<file path="config.mk">
export PLATFORM = asap7
export DESIGN_NAME = add_nbits_seq
export DESIGN_NICKNAME = d
export VERILOG_FILES = /design/src/rtl/add_pkg.sv /design/src/rtl/add_nbits.sv /design/src/rtl/full_adder.sv /design/src/rtl/add_nbits_seq.sv
export SDC_FILE = /design/constraint.sdc
export NUM_CORES = 1
export LEC_CHECK = 0
export BUFFER_PORTS_ARGS = -buffer_cell BUFx2_ASAP7_75t_R
export CORE_MARGIN = 1
export CORE_UTILIZATION = 50
export CORNER = BC
export CTS_CLUSTER_DIAMETER = 15
export CTS_CLUSTER_SIZE = 12
export DETAILED_ROUTE_END_ITERATION = 12
export PLACE_DENSITY = 0.83
export SYNTH_ARGS = -nofsm -noshare
export SYNTH_HDL_FRONTEND = slang
export SYNTH_SLANG_ARGS = --single-unit
</file>
<file path="constraint.sdc">
# times in ps, capacitances in fF
create_clock -name i_clk -period 470 [get_ports i_clk]
set_input_delay 94 -clock i_clk [delete_from_list [all_inputs] [get_ports i_clk]]
set_output_delay 94 -clock i_clk [all_outputs]
set_load 2 [all_outputs]
</file>
<file path="src/rtl/add_pkg.sv">
// Shared types and helpers for the segmented adder/subtractor.
// Used by the FP multiplier mantissa/exponent paths.
package add_pkg;

  typedef enum logic [1:0] {
    IDLE,
    BUSY,
    DONE
  } state_t;

  function automatic int ceil_div(
    input int a,
    input int b
  );
    return (a + b - 1) / b;
  endfunction

endpackage

</file>
<file path="src/rtl/add_nbits.sv">
// N-bit combinational ripple-carry adder.
// One instance is time-shared across all segments.
module add_nbits #(
  parameter int N = 8
) (
  input  logic [N-1:0] i_data_one,
  input  logic [N-1:0] i_data_two,
  input  logic         i_carry,
  output logic [N-1:0] o_data,
  output logic         o_carry
);

  logic [N:0] c;

  assign c[0] = i_carry;

  for (genvar i = 0; i < N; i++) begin : g_fa
    full_adder u_fa (
      .i_a     (i_data_one[i]),
      .i_b     (i_data_two[i]),
      .i_carry (c[i]),
      .o_sum   (o_data[i]),
      .o_carry (c[i+1])
    );
  end

  assign o_carry = c[N];

endmodule

</file>
<file path="src/rtl/full_adder.sv">
// Single-bit full adder cell.
// Building block of the ripple segment adder.
module full_adder (
  input  logic i_a,
  input  logic i_b,
  input  logic i_carry,
  output logic o_sum,
  output logic o_carry
);

  logic p;

  assign p       = i_a ^ i_b;
  assign o_sum   = p ^ i_carry;
  assign o_carry = (i_a & i_b) | (i_carry & p);

endmodule

</file>
<file path="src/rtl/add_nbits_seq.sv">
// Multi-cycle add/sub: SEG_W bits per cycle, carry rippled
// through a register between segments, valid/ready on both sides.
module add_nbits_seq
  import add_pkg::*;
#(
  parameter int WIDTH = 26,
  parameter int SEG_W = 8
) (
  input  logic             i_clk,
  input  logic             i_rst_n,
  input  logic             i_valid,
  output logic             o_ready,
  input  logic [WIDTH-1:0] i_data_one,
  input  logic [WIDTH-1:0] i_data_two,
  input  logic             i_carry,
  input  logic             i_sub,
  output logic             o_valid,
  input  logic             i_ready,
  output logic [WIDTH-1:0] o_data,
  output logic             o_carry,
  output logic             o_overflow
);

  localparam int SEG_OK = (SEG_W < 1) ? 1 : SEG_W;
  localparam int NSEG   = ceil_div(WIDTH, SEG_OK);
  localparam int PW     = NSEG * SEG_OK;
  localparam int CW     = $clog2(NSEG + 1);

  if (SEG_W < 1 || SEG_W > WIDTH) begin : g_bad_seg
    $error("add_nbits_seq: SEG_W must be in 1..WIDTH");
  end

  state_t state;
  state_t state_nxt;

  logic [CW-1:0]    seg;
  logic [PW-1:0]    op_a;
  logic [PW-1:0]    op_b;
  logic [PW-1:0]    res;
  logic [PW-1:0]    res_nxt;
  logic [PW-1:0]    a_pad;
  logic [PW-1:0]    b_pad;
  logic             carry;
  logic             run_q;
  logic             accept;
  logic             step;
  logic             last;
  int               seg_idx;
  logic [SEG_W-1:0] seg_a;
  logic [SEG_W-1:0] seg_b;
  logic [SEG_W-1:0] seg_sum;
  logic             seg_co;
  logic [WIDTH:0]   sum_w;

  // Subtraction is A + ~B + ~borrow; pad bits stay zero.
  always_comb begin
    a_pad = '0;
    b_pad = '0;
    a_pad[WIDTH-1:0] = i_data_one;
    b_pad[WIDTH-1:0] = i_sub ? ~i_data_two : i_data_two;
  end

  assign last    = (seg == CW'(NSEG - 1));
  assign seg_idx = (int'(seg) < NSEG) ? int'(seg) : 0;

  always_comb begin
    seg_a   = op_a[seg_idx*SEG_W +: SEG_W];
    seg_b   = op_b[seg_idx*SEG_W +: SEG_W];
    res_nxt = res;
    res_nxt[seg_idx*SEG_W +: SEG_W] = seg_sum;
  end

  add_nbits #(
    .N (SEG_W)
  ) u_add (
    .i_data_one (seg_a),
    .i_data_two (seg_b),
    .i_carry    (carry),
    .o_data     (seg_sum),
    .o_carry    (seg_co)
  );

  // Bit WIDTH of the padded sum is the true carry-out.
  if (PW == WIDTH) begin : g_full
    assign sum_w = {seg_co, res_nxt};
  end else begin : g_part
    assign sum_w = res_nxt[WIDTH:0];
  end

  always_ff @(posedge i_clk) begin
    if (!i_rst_n) begin
      state <= IDLE;
    end else begin
      state <= state_nxt;
    end
  end

  always_comb begin
    state_nxt = state;
    o_ready   = 1'b0;
    o_valid   = 1'b0;
    accept    = 1'b0;
    step      = 1'b0;
    unique case (state)
      IDLE: begin
        o_ready = run_q;
        if (i_valid && run_q) begin
          accept    = 1'b1;
          state_nxt = BUSY;
        end
      end
      BUSY: begin
        step = 1'b1;
        if (last) begin
          state_nxt = DONE;
        end
      end
      DONE: begin
        o_valid = 1'b1;
        if (i_ready) begin
          state_nxt = IDLE;
        end
      end
      default: state_nxt = IDLE;
    endcase
  end

  always_ff @(posedge i_clk) begin
    if (!i_rst_n) begin
      run_q      <= 1'b0;
      seg        <= '0;
      op_a       <= '0;
      op_b       <= '0;
      res        <= '0;
      carry      <= 1'b0;
      o_data     <= '0;
      o_carry    <= 1'b0;
      o_overflow <= 1'b0;
    end else begin
      run_q <= 1'b1;
      if (accept) begin
        op_a  <= a_pad;
        op_b  <= b_pad;
        carry <= i_carry ^ i_sub;
        seg   <= '0;
      end else if (step) begin
        res   <= res_nxt;
        carry <= seg_co;
        seg   <= seg + CW'(1);
        if (last) begin
          o_data     <= sum_w[WIDTH-1:0];
          o_carry    <= sum_w[WIDTH];
          o_overflow <= (op_a[WIDTH-1] == op_b[WIDTH-1]) &&
                        (sum_w[WIDTH-1] != op_a[WIDTH-1]);
        end
      end
    end
  end

endmodule
</file>
* Yosys cells after proc, flatten, opt, wreduce, memory -nomap -nowiden
Cells that the tools add are included.
Word-level totals: flip-flop bits (word level) 119, latch bits 0, RAM bits 0, ROM bits 0, output and inout bits 30, memories 0
Cells by class: add/subtract/negate cells 2, $mul 0, div/mod/pow operators 0, order comparisons 1, eq/ne operators 8, shift operators 4, multiplexer cells 15, bitwise logic cells 44, reductions and logical operators 8
Operator list (count):
- 32-bit by 7-bit variable part select with 8-bit output | 2
- 6-bit negator with 33-bit output | 1
- 8-bit by 33-bit variable shift with 32-bit output, first input constant | 1
- 8-bit by 33-bit variable part select with 32-bit output | 1
- 32-bit bitwise mux | 1
- 26-bit 2-to-1 mux | 1
- 26-bit NOT | 1
- 1-bit XOR | 17
- 1-bit AND | 16
- 1-bit 2-to-1 mux | 8
- 1-bit OR | 8
- 2-bit 2-to-1 mux | 3
- 2-bit != test, second input constant | 3
- 2-bit case mux with 3 select lines | 1
- 3-bit AND reduction | 2
- 3-bit by 1-bit adder with 3-bit output, second input constant | 1
- 3-bit by 2-bit equality test with 1-bit output, second input constant | 1
- 3-bit < comparator, second input constant | 1
- 3-bit 2-to-1 mux | 1
- 2-bit by 1-bit equality test with 1-bit output, second input constant | 1
- 2-bit equality test, second input constant | 1
- 1-bit logical AND | 2
- 2-bit logical NOT | 1
- 1-bit NOT | 2
- 5 further kinds | 5

* Logic depth before layout (Yosys ltp)
Gate-level depths: netlist of run 1.
depth in word-level cells 23, gate-level depth with buffers 22, gate-level depth less buffers 21

* Hierarchy
From an unflattened synthesis of run 1, not the netlist that was laid out.
Second synthesis, totals: cell total of the unflattened synthesis 553, area, all modules 76.108 µm²
Modules (own cells, without submodules):
- add_nbits_seq | instances 1, cells an instance 529, area an instance 73.308 µm², sequential area each 32.368 µm²
- full_adder | instances 8, cells an instance 3, area an instance 0.350 µm², sequential area each 0.000 µm²

* Worst setup path after synthesis of run 1
OpenSTA, ideal clock, no wires.
path type register to register, from register seg[1], to register res[15], setup time 15.2 ps, data arrival time 424.1 ps, setup slack 30.7 ps, cell stages (with the launch flop) 21, clock period less this slack 439.3 ps, cells stage by stage DFFHQNx1 -> INVx1 -> OR3x1 -> OA22x2 -> OA211x2 -> FAx1 -> INVx1 -> FAx1 -> FAx1 -> INVx1 -> FAx1 -> INVx1 -> FAx1 -> INVx1 -> FAx1 -> INVx1 -> FAx1 -> INVx1 -> FAx1 -> NAND2x1 -> OA211x2
Between the ends: cells in the longest elaborated chain, start to end 21
RTL lines:
- start: declaration | line add_nbits_seq.sv:36 | logic [CW-1:0] seg;
- start signal: assignment | line add_nbits_seq.sv:149 | seg <= seg + CW'(1);
- 3-bit < comparator | line add_nbits_seq.sv:64 | assign seg_idx = (int'(seg) < NSEG) ? int'(seg) : 0;
- 3-bit 2-to-1 mux (*) | line add_nbits_seq.sv:64
- 32-bit by 7-bit variable part select with 8-bit output, on equally long branches | line add_nbits_seq.sv:67, add_nbits_seq.sv:68
- 1-bit XOR | line full_adder.sv:13 | assign p = i_a ^ i_b;
- 1-bit AND | line full_adder.sv:15 | assign o_carry = (i_a & i_b) | (i_carry & p);
- 1-bit OR | line full_adder.sv:15
- 1-bit AND | line full_adder.sv:15
- 1-bit OR | line full_adder.sv:15
- [5 not listed]
- 1-bit OR | line full_adder.sv:15
- 1-bit AND | line full_adder.sv:15
- 1-bit OR | line full_adder.sv:15
- 1-bit AND | line full_adder.sv:15
- 1-bit OR | line full_adder.sv:15
- 1-bit XOR | line full_adder.sv:14 | assign o_sum = p ^ i_carry;
- 8-bit by 33-bit variable part select with 32-bit output | line add_nbits_seq.sv:70 | res_nxt[seg_idx*SEG_W +: SEG_W] = seg_sum;
- 32-bit bitwise mux (*) | line add_nbits_seq.sv:70
- end signal: assignment | line add_nbits_seq.sv:147 | res <= res_nxt;
- end: declaration | line add_nbits_seq.sv:39 | logic [PW-1:0] res;
Every way passes the cells marked *; elsewhere a longest branch is shown, timed or not. A chain may end at the register's enable or synchronous reset.

* Worst setup path in the final report of run 1
from register seg[2], to register res[15]
Same word-level chain as after synthesis.

==> metrics.txt, run 1 <==
Post-Layout Inst Area=83.94 um^2; yosys warns=1; die height=between 10 and 15 um; Worst path slowest cell=FAx1; root buf cell=BUFx4; hold buffers post-CTS=0; area grow syn2layout=9.825%; Slew Limit Headroom=19.57%; worst path arrival time=~490 ps; status=finished, final reports clean; Area contributors post-synth=DFFHQNx1 (42%), OA211x2 (16%), NAND2x1 (10%); Routed WL=1.334 mm; first-pass GRT wire length=between 2 and 2.5 mm; Post-Place Worst Slack=18.67 ps; Crit Path Class=reg2reg; Mapped Nets=between 600 and 700; TNS Setup=0 ps; DR iter-0 viols=between 150 and 200; RSZ-0062 raised after global routing=no; Lkg Pwr=55.31 nW; CP required=513 ps; Max IR drop VDD=just over 2 mV; worst path bufs/invs=7; drt first pass iters=4; GP Congestion=between 0.5 and 0.6; TritonCTS Buffers=9; layout cell share with drive strength beyond 1=44.98%; number of diodes=0; H-tree depth=3; Clk pin slew, worst setup/hold paths=23 ps; Worst-Margin Slew=between 200 and 300 ps; Async SR Flop Fraction=0%; cell chain of the critical path=BUFx3 -> NAND2x1 -> OA22x2 -> OA222x2 -> FAx1 -> INVx1 -> FAx1 -> FAx1 -> INVx1 -> FAx1 -> INVx1 -> FAx1 -> INVx1 -> FAx1 -> INVx1 -> FAx1 -> INVx1 -> FAx1 -> NAND2x1 -> OA211x2; Clock Sinks=111; maxcap violations=0; I/O pin count=between 80 and 90; number of buffers added for setup after CTS=0; Die ar.=just over 200 um^2; Tmin final=449.6 ps; flops & latches, synth=111; Post-synth top flop=DFFHQNx1; Synth top area share=around 42%; Hold Path Class=reg2reg; vias in the first global route=roughly 4600; placed cells=between 600 and 700; count leader, synth=DFFHQNx1; final layout net count=roughly 680; Worst Setup Slack, final=around 20 ps; family with the most delay on the worst path=adder cells; Starting Density=~51%; DR WL M3=628 um; Critical Path Fanout Max=18; latest clock arrival within the worst-skew pair=between 50 and 60 ps; worst hold stages=2; largest net degree at the start of global routing=between 100 and 150; Area after DPL=81.84 um^2; CP Capture Type=flip-flop; mean post-synth cell area=about 0.14 um^2; Design Power=~0.73 mW; Residual DRC=0; HPWL Detailed=996.4 um; Layout Skew=approximately 4.0 ps; Resized Gates After CTS=0; CP peak stage delay=~58 ps; I/O Buffers=87; register area share after synthesis=42.35%; Yosys top cell by area=DFFHQNx1; WL M4=137 um; highest clock rate=approximately 2200 MHz; Fin. Hold Viols=0; pwr/cell area=~8700 nW/um^2; Worst path depth=20; core area=between 100 and 150 um^2; Most common cell on crit path=FAx1; final worst-path cycle share=roughly 96%; ANT nets after route=0; Max clock buf depth=2; critical path launch point type=flip-flop; total track usage=under 10%; M2 wire length=between 500 and 600 um; Reg2Reg Depth=20; Vias=roughly 5000; grt ovf=0; post-synth cell types=30; routed len/inst=1.884 um; CTS tree=done; Non-Filler Instances=about 710; cell row count=45; Post-Synthesis Cells=between 500 and 600; netlist area before placement=about 76 um^2; Max Slew Vio Count=0; setup violators final=0; vias per cell=~7.0; synth cell count leaders=DFFHQNx1 (111), OA211x2 (108), NAND2x1 (91); Die W=14.36 um
## per-stage QoR
stage          hold slack (ps)  utilization, %
2_1_floorplan            49.77               -
3_3_place_gp             50.81           54.71
3_5_place_dp             50.80           54.71
4_1_cts                  51.53           56.11
5_1_grt                  52.06           56.11
6_report                 51.57           56.11
## kinds of logic (layout without fill, tap and decap cells)
logic type / after synthesis / count (layout) / synth area share, %
DFF: 111 / 111 / 42.35
AOI/OAI and AO/OA: 148 / 148 / 23.33
and+or+nand+nor: 135 / 135 / 16.23
adders and majority gates: 8 / 8 / 2.137
xor gates and xnor gates: 28 / 28 / 5.876
buffers and inverters: 124 / 188 / 10.07
## power breakdown
group | total [mW] | internal (mW) | switching, mW
logic | 0.117 | 0.0609 | 0.0558
clock network | 0.224 | 0.101 | 0.123
registers | 0.388 | 0.375 | 0.0131
## tightest hold or removal path, delay by kind of cell (launching register included)
family,cells,cell delay [ps]
flops,1,37
buf+inv,1,7
compound gates,1,21
## path summary, 6_finish.rpt
check / from / end / slack (ps)
setup / recovery: seg[2]$_SDFFE_PP0P_ / res[15]$_SDFFE_PN0P_ / 20
hold / removal: op_a[5]$_SDFFE_PN0P_ / op_a[5]$_SDFFE_PN0P_ / 52
setup reg to reg: seg[2]$_SDFFE_PP0P_ / res[15]$_SDFFE_PN0P_ / 20
hold reg to reg: op_a[5]$_SDFFE_PN0P_ / op_a[5]$_SDFFE_PN0P_ / 52
## cells in the final DEF, fill, tap and decap left out, drive strengths merged
cell / count
DFFHQN: 111
OA211: 108
BUF: 107
NAND2: 91
INV: 81
XOR2: 20
OAI22: 12
AO22: 12
OR3: 11
AND2: 8
XNOR2: 8
FA: 8
OR4: 7
OR2: 6
AND3: 5
OA21: 5
AO21: 4
OA22: 4
OA222: 2
AND4: 2
AND5: 2
OR5: 2
NOR2: 1
AOI21: 1
## final cells by class
class,instances,area [um^2]
clock buffers,12,1.706
flip-flops and latches,111,32.37
repair buffers,95,7.042
clock inverters,4,0.3937
fillers,748,65.65
multi-input cells,319,36.38
well taps,90,2.624
inverters,77,3.426
## state kept, by name, summed over array words and instances (netlist names)
signal      flops
op_b           26
op_a           26
o_overflow      1
run_q           1
o_carry         1
res            24
state           2
o_data         26
seg             3
carry           1
## metal layers
metal	track usage, %	part of all wire [%]
M7	0	0
M6	0	0
M3	15.16	47
M4	2.874	10
M5	3.114	4.3
M2	18.47	38
Power figures use the tool's default switching activity.
==> run 2: changes to the inputs <==
Settings changed: CORE_UTILIZATION 50 to 58, PLACE_DENSITY 0.83 to 0.92.
==> run 2 against run 1 <==
Hold slack improved by 0.35 ps. Design area did not move. Critical path depth did not move. Via count rose by 2.0%. Count of clock-buffer cells in the layout did not move. Routed wire length increased by 1.8%. Register-to-register slack lost 4 ps. Flip-flop and latch count did not move. Core utilization up 8.5 points. Global-route usage up 1.4 points. Clock power about the same. Cell count shrank 0.99%. Critical endpoint is now res[7]$_SDFFE_PN0P_. Largest power group unchanged.
==> metrics.txt, run 2 (synthesized netlist as in run 1, its figures left out) <==
combinational cell fraction of total power=16.0%; most frequent cells in the layout=DFFHQNx1 (111), OA211x2 (108), NAND2x1 (91); maxcap violations=0; final worst-path cycle share=a little over nine tenths; final layout net count=a little under 700; number of buffers added for setup after CTS=0; Layout Skew=just over 4 ps; grt ovf=0; GP Congestion=0.5799; HPWL Detailed=about 1.0 mm; CTS tree=done; Tmin final=roughly 450 ps; layout cell share with drive strength beyond 1=between 40% and 50%; Crit Path Class=reg2reg; I/O pin count=around 90; Routed WL=1.358 mm; Most common cell on crit path=FAx1; worst path arrival time=495 ps; die height=around 13 um; Fin. Hold Viols=0; Clk pin slew, worst setup/hold paths=24 ps; Worst-Margin Slew=approximately 260 ps; latest clock arrival within the worst-skew pair=between 50 and 60 ps; Clk network pwr share=between 30% and 40%; Max clock buf depth=2; first-pass GRT wire length=2.226 mm; Largest regs=o_data (26), op_a (26), op_b (26); Die W=between 10 and 15 um; cell row count=42; Die ar.=approximately 180 um^2; Max IR drop VDD=3.130 mV; CP Capture Type=flip-flop; CP required=around 510 ps; Lkg Pwr=around 55 nW; Slew Limit Headroom=between 10% and 20%; TNS Setup=0 ps; Starting Density=58.87%; Sequential Power Share=a little over half; worst reg2reg startpoint=seg[2]$_SDFFE_PP0P_; critical path launch point type=flip-flop; NetSw=0.1939 mW; number of diodes=0; largest net degree at the start of global routing=about 110; Worst Setup Slack, final=16.76 ps; Resized Gates After CTS=0; vias in the first global route=~4900; root buf cell=BUFx4; Hold Path Class=reg2reg; Reg2Reg Depth=20; drt first pass iters=4; hold buffers post-CTS=0; ANT nets after route=0; H-tree depth=3; Vias=slightly above 5000; cell chain of the critical path=BUFx3 -> NAND2x1 -> OA22x2 -> OA222x2 -> FAx1 -> INVx1 -> FAx1 -> FAx1 -> INVx1 -> FAx1 -> INVx1 -> FAx1 -> INVx1 -> FAx1 -> INVx1 -> FAx1 -> INVx1 -> FAx1 -> NAND2x1 -> OA211x2; routed len/inst=slightly below 2 um; setup violators final=0; Non-Filler Instances=between 700 and 800; highest clock rate=2206 MHz; R2R Setup Slk=between 15 and 20 ps; TritonCTS Buffers=9; worst hold stages=2; Worst path slowest cell=FAx1; most common cell after layout, fill and taps aside=DFFHQNx1; WHS Endpoint=o_data[14]$_SDFFE_PN0P_; I/O Buffers=87; post-route core utilization=between 60% and 70%; pwr/cell area=8701 nW/um^2; DR iter-0 viols=around 170; status=finished, final reports clean; Cell Int Power=0.5364 mW; RSZ-0062 raised after global routing=no; Max Slew Vio Count=0; CP peak stage delay=around 58 ps; placed cells=approximately 700; Post-Place Worst Slack=15.95 ps; vias per cell=roughly 7.2; Residual DRC=0; hold path startpoint=o_data[14]$_SDFFE_PN0P_; family with the most delay on the worst path=adder cells; Clock Sinks=around 110; area grow syn2layout=9.825%; Worst R2R End=res[7]$_SDFFE_PN0P_; total track usage=under 10%; Critical Path Fanout Max=18; sw frac=around a quarter; core area=129.8 um^2; worst path bufs/invs=7
run 2: layer usage:
layer / GRT usage (%) / wire length (um) / vias to the layer above / share of wire [%]
M5: 3.901 / 67 / 0 / 4.9
M4: 3.047 / 120 / 65 / 8.8
M3: 19.22 / 667 / 345 / 49
M1: - / - / 1977 / -
M2: 20.17 / 503 / 2676 / 37
M7: 0 / 0 / - / 0
M6: 0 / 0 / 0 / 0
run 2: stage by stage:
stage	hold WS, ps	area [um^2]	power (mW)
floorplan	49.77	76.43	0.5003
global placement	50.97	81.63	0.5163
detailed placement	51.30	81.63	0.5185
CTS	52.07	83.94	0.7301
global route	53.34	83.94	0.7468
finish	51.92	83.94	0.7304
run 2: power groups by stage:
stage / sequential [mW] / combinational (mW) / clock [mW]
global route: 0.389 / 0.122 / 0.236
detailed placement: 0.402 / 0.116 / 0
floorplan: 0.400 / 0.100 / 0
global placement: 0.402 / 0.114 / 0
CTS: 0.388 / 0.117 / 0.225
finish: 0.388 / 0.117 / 0.225
run 2: worst max path at each step:
stage	from	end	cells past startpoint
2_1_floorplan	seg[1]$_SDFFE_PP0P_	res[15]$_SDFFE_PN0P_	20
5_1_grt	seg[2]$_SDFFE_PP0P_	res[15]$_SDFFE_PN0P_	20
6_report	seg[2]$_SDFFE_PP0P_	res[7]$_SDFFE_PN0P_	20
3_5_place_dp	seg[2]$_SDFFE_PP0P_	res[15]$_SDFFE_PN0P_	20
4_1_cts	seg[2]$_SDFFE_PP0P_	res[15]$_SDFFE_PN0P_	20
3_3_place_gp	seg[2]$_SDFFE_PP0P_	res[15]$_SDFFE_PN0P_	20
run 2: worst register-to-register path, stage by stage (launching register included):
cell and delay [ps]:
DFFHQNx1 45, BUFx3 27, NAND2x1 30, OA22x2 22, OA222x2 27, FAx1 14
INVx1 13, FAx1 19, FAx1 20, INVx1 12, FAx1 17, INVx1 12
FAx1 17, INVx1 12, FAx1 17, INVx1 12, FAx1 17, INVx1 12
FAx1 58, NAND2x1 20, OA211x2 22
run 2: area by class of cell:
cell class / instances / area [um^2]
inverter: 77 / 3.426
sequential: 111 / 32.37
tap: 84 / 2.449
multi-input combinational: 319 / 36.38
timing repair buffer: 94 / 7.013
fill: 638 / 45.88
clock inverter: 4 / 0.5978
clock buffer: 12 / 1.706
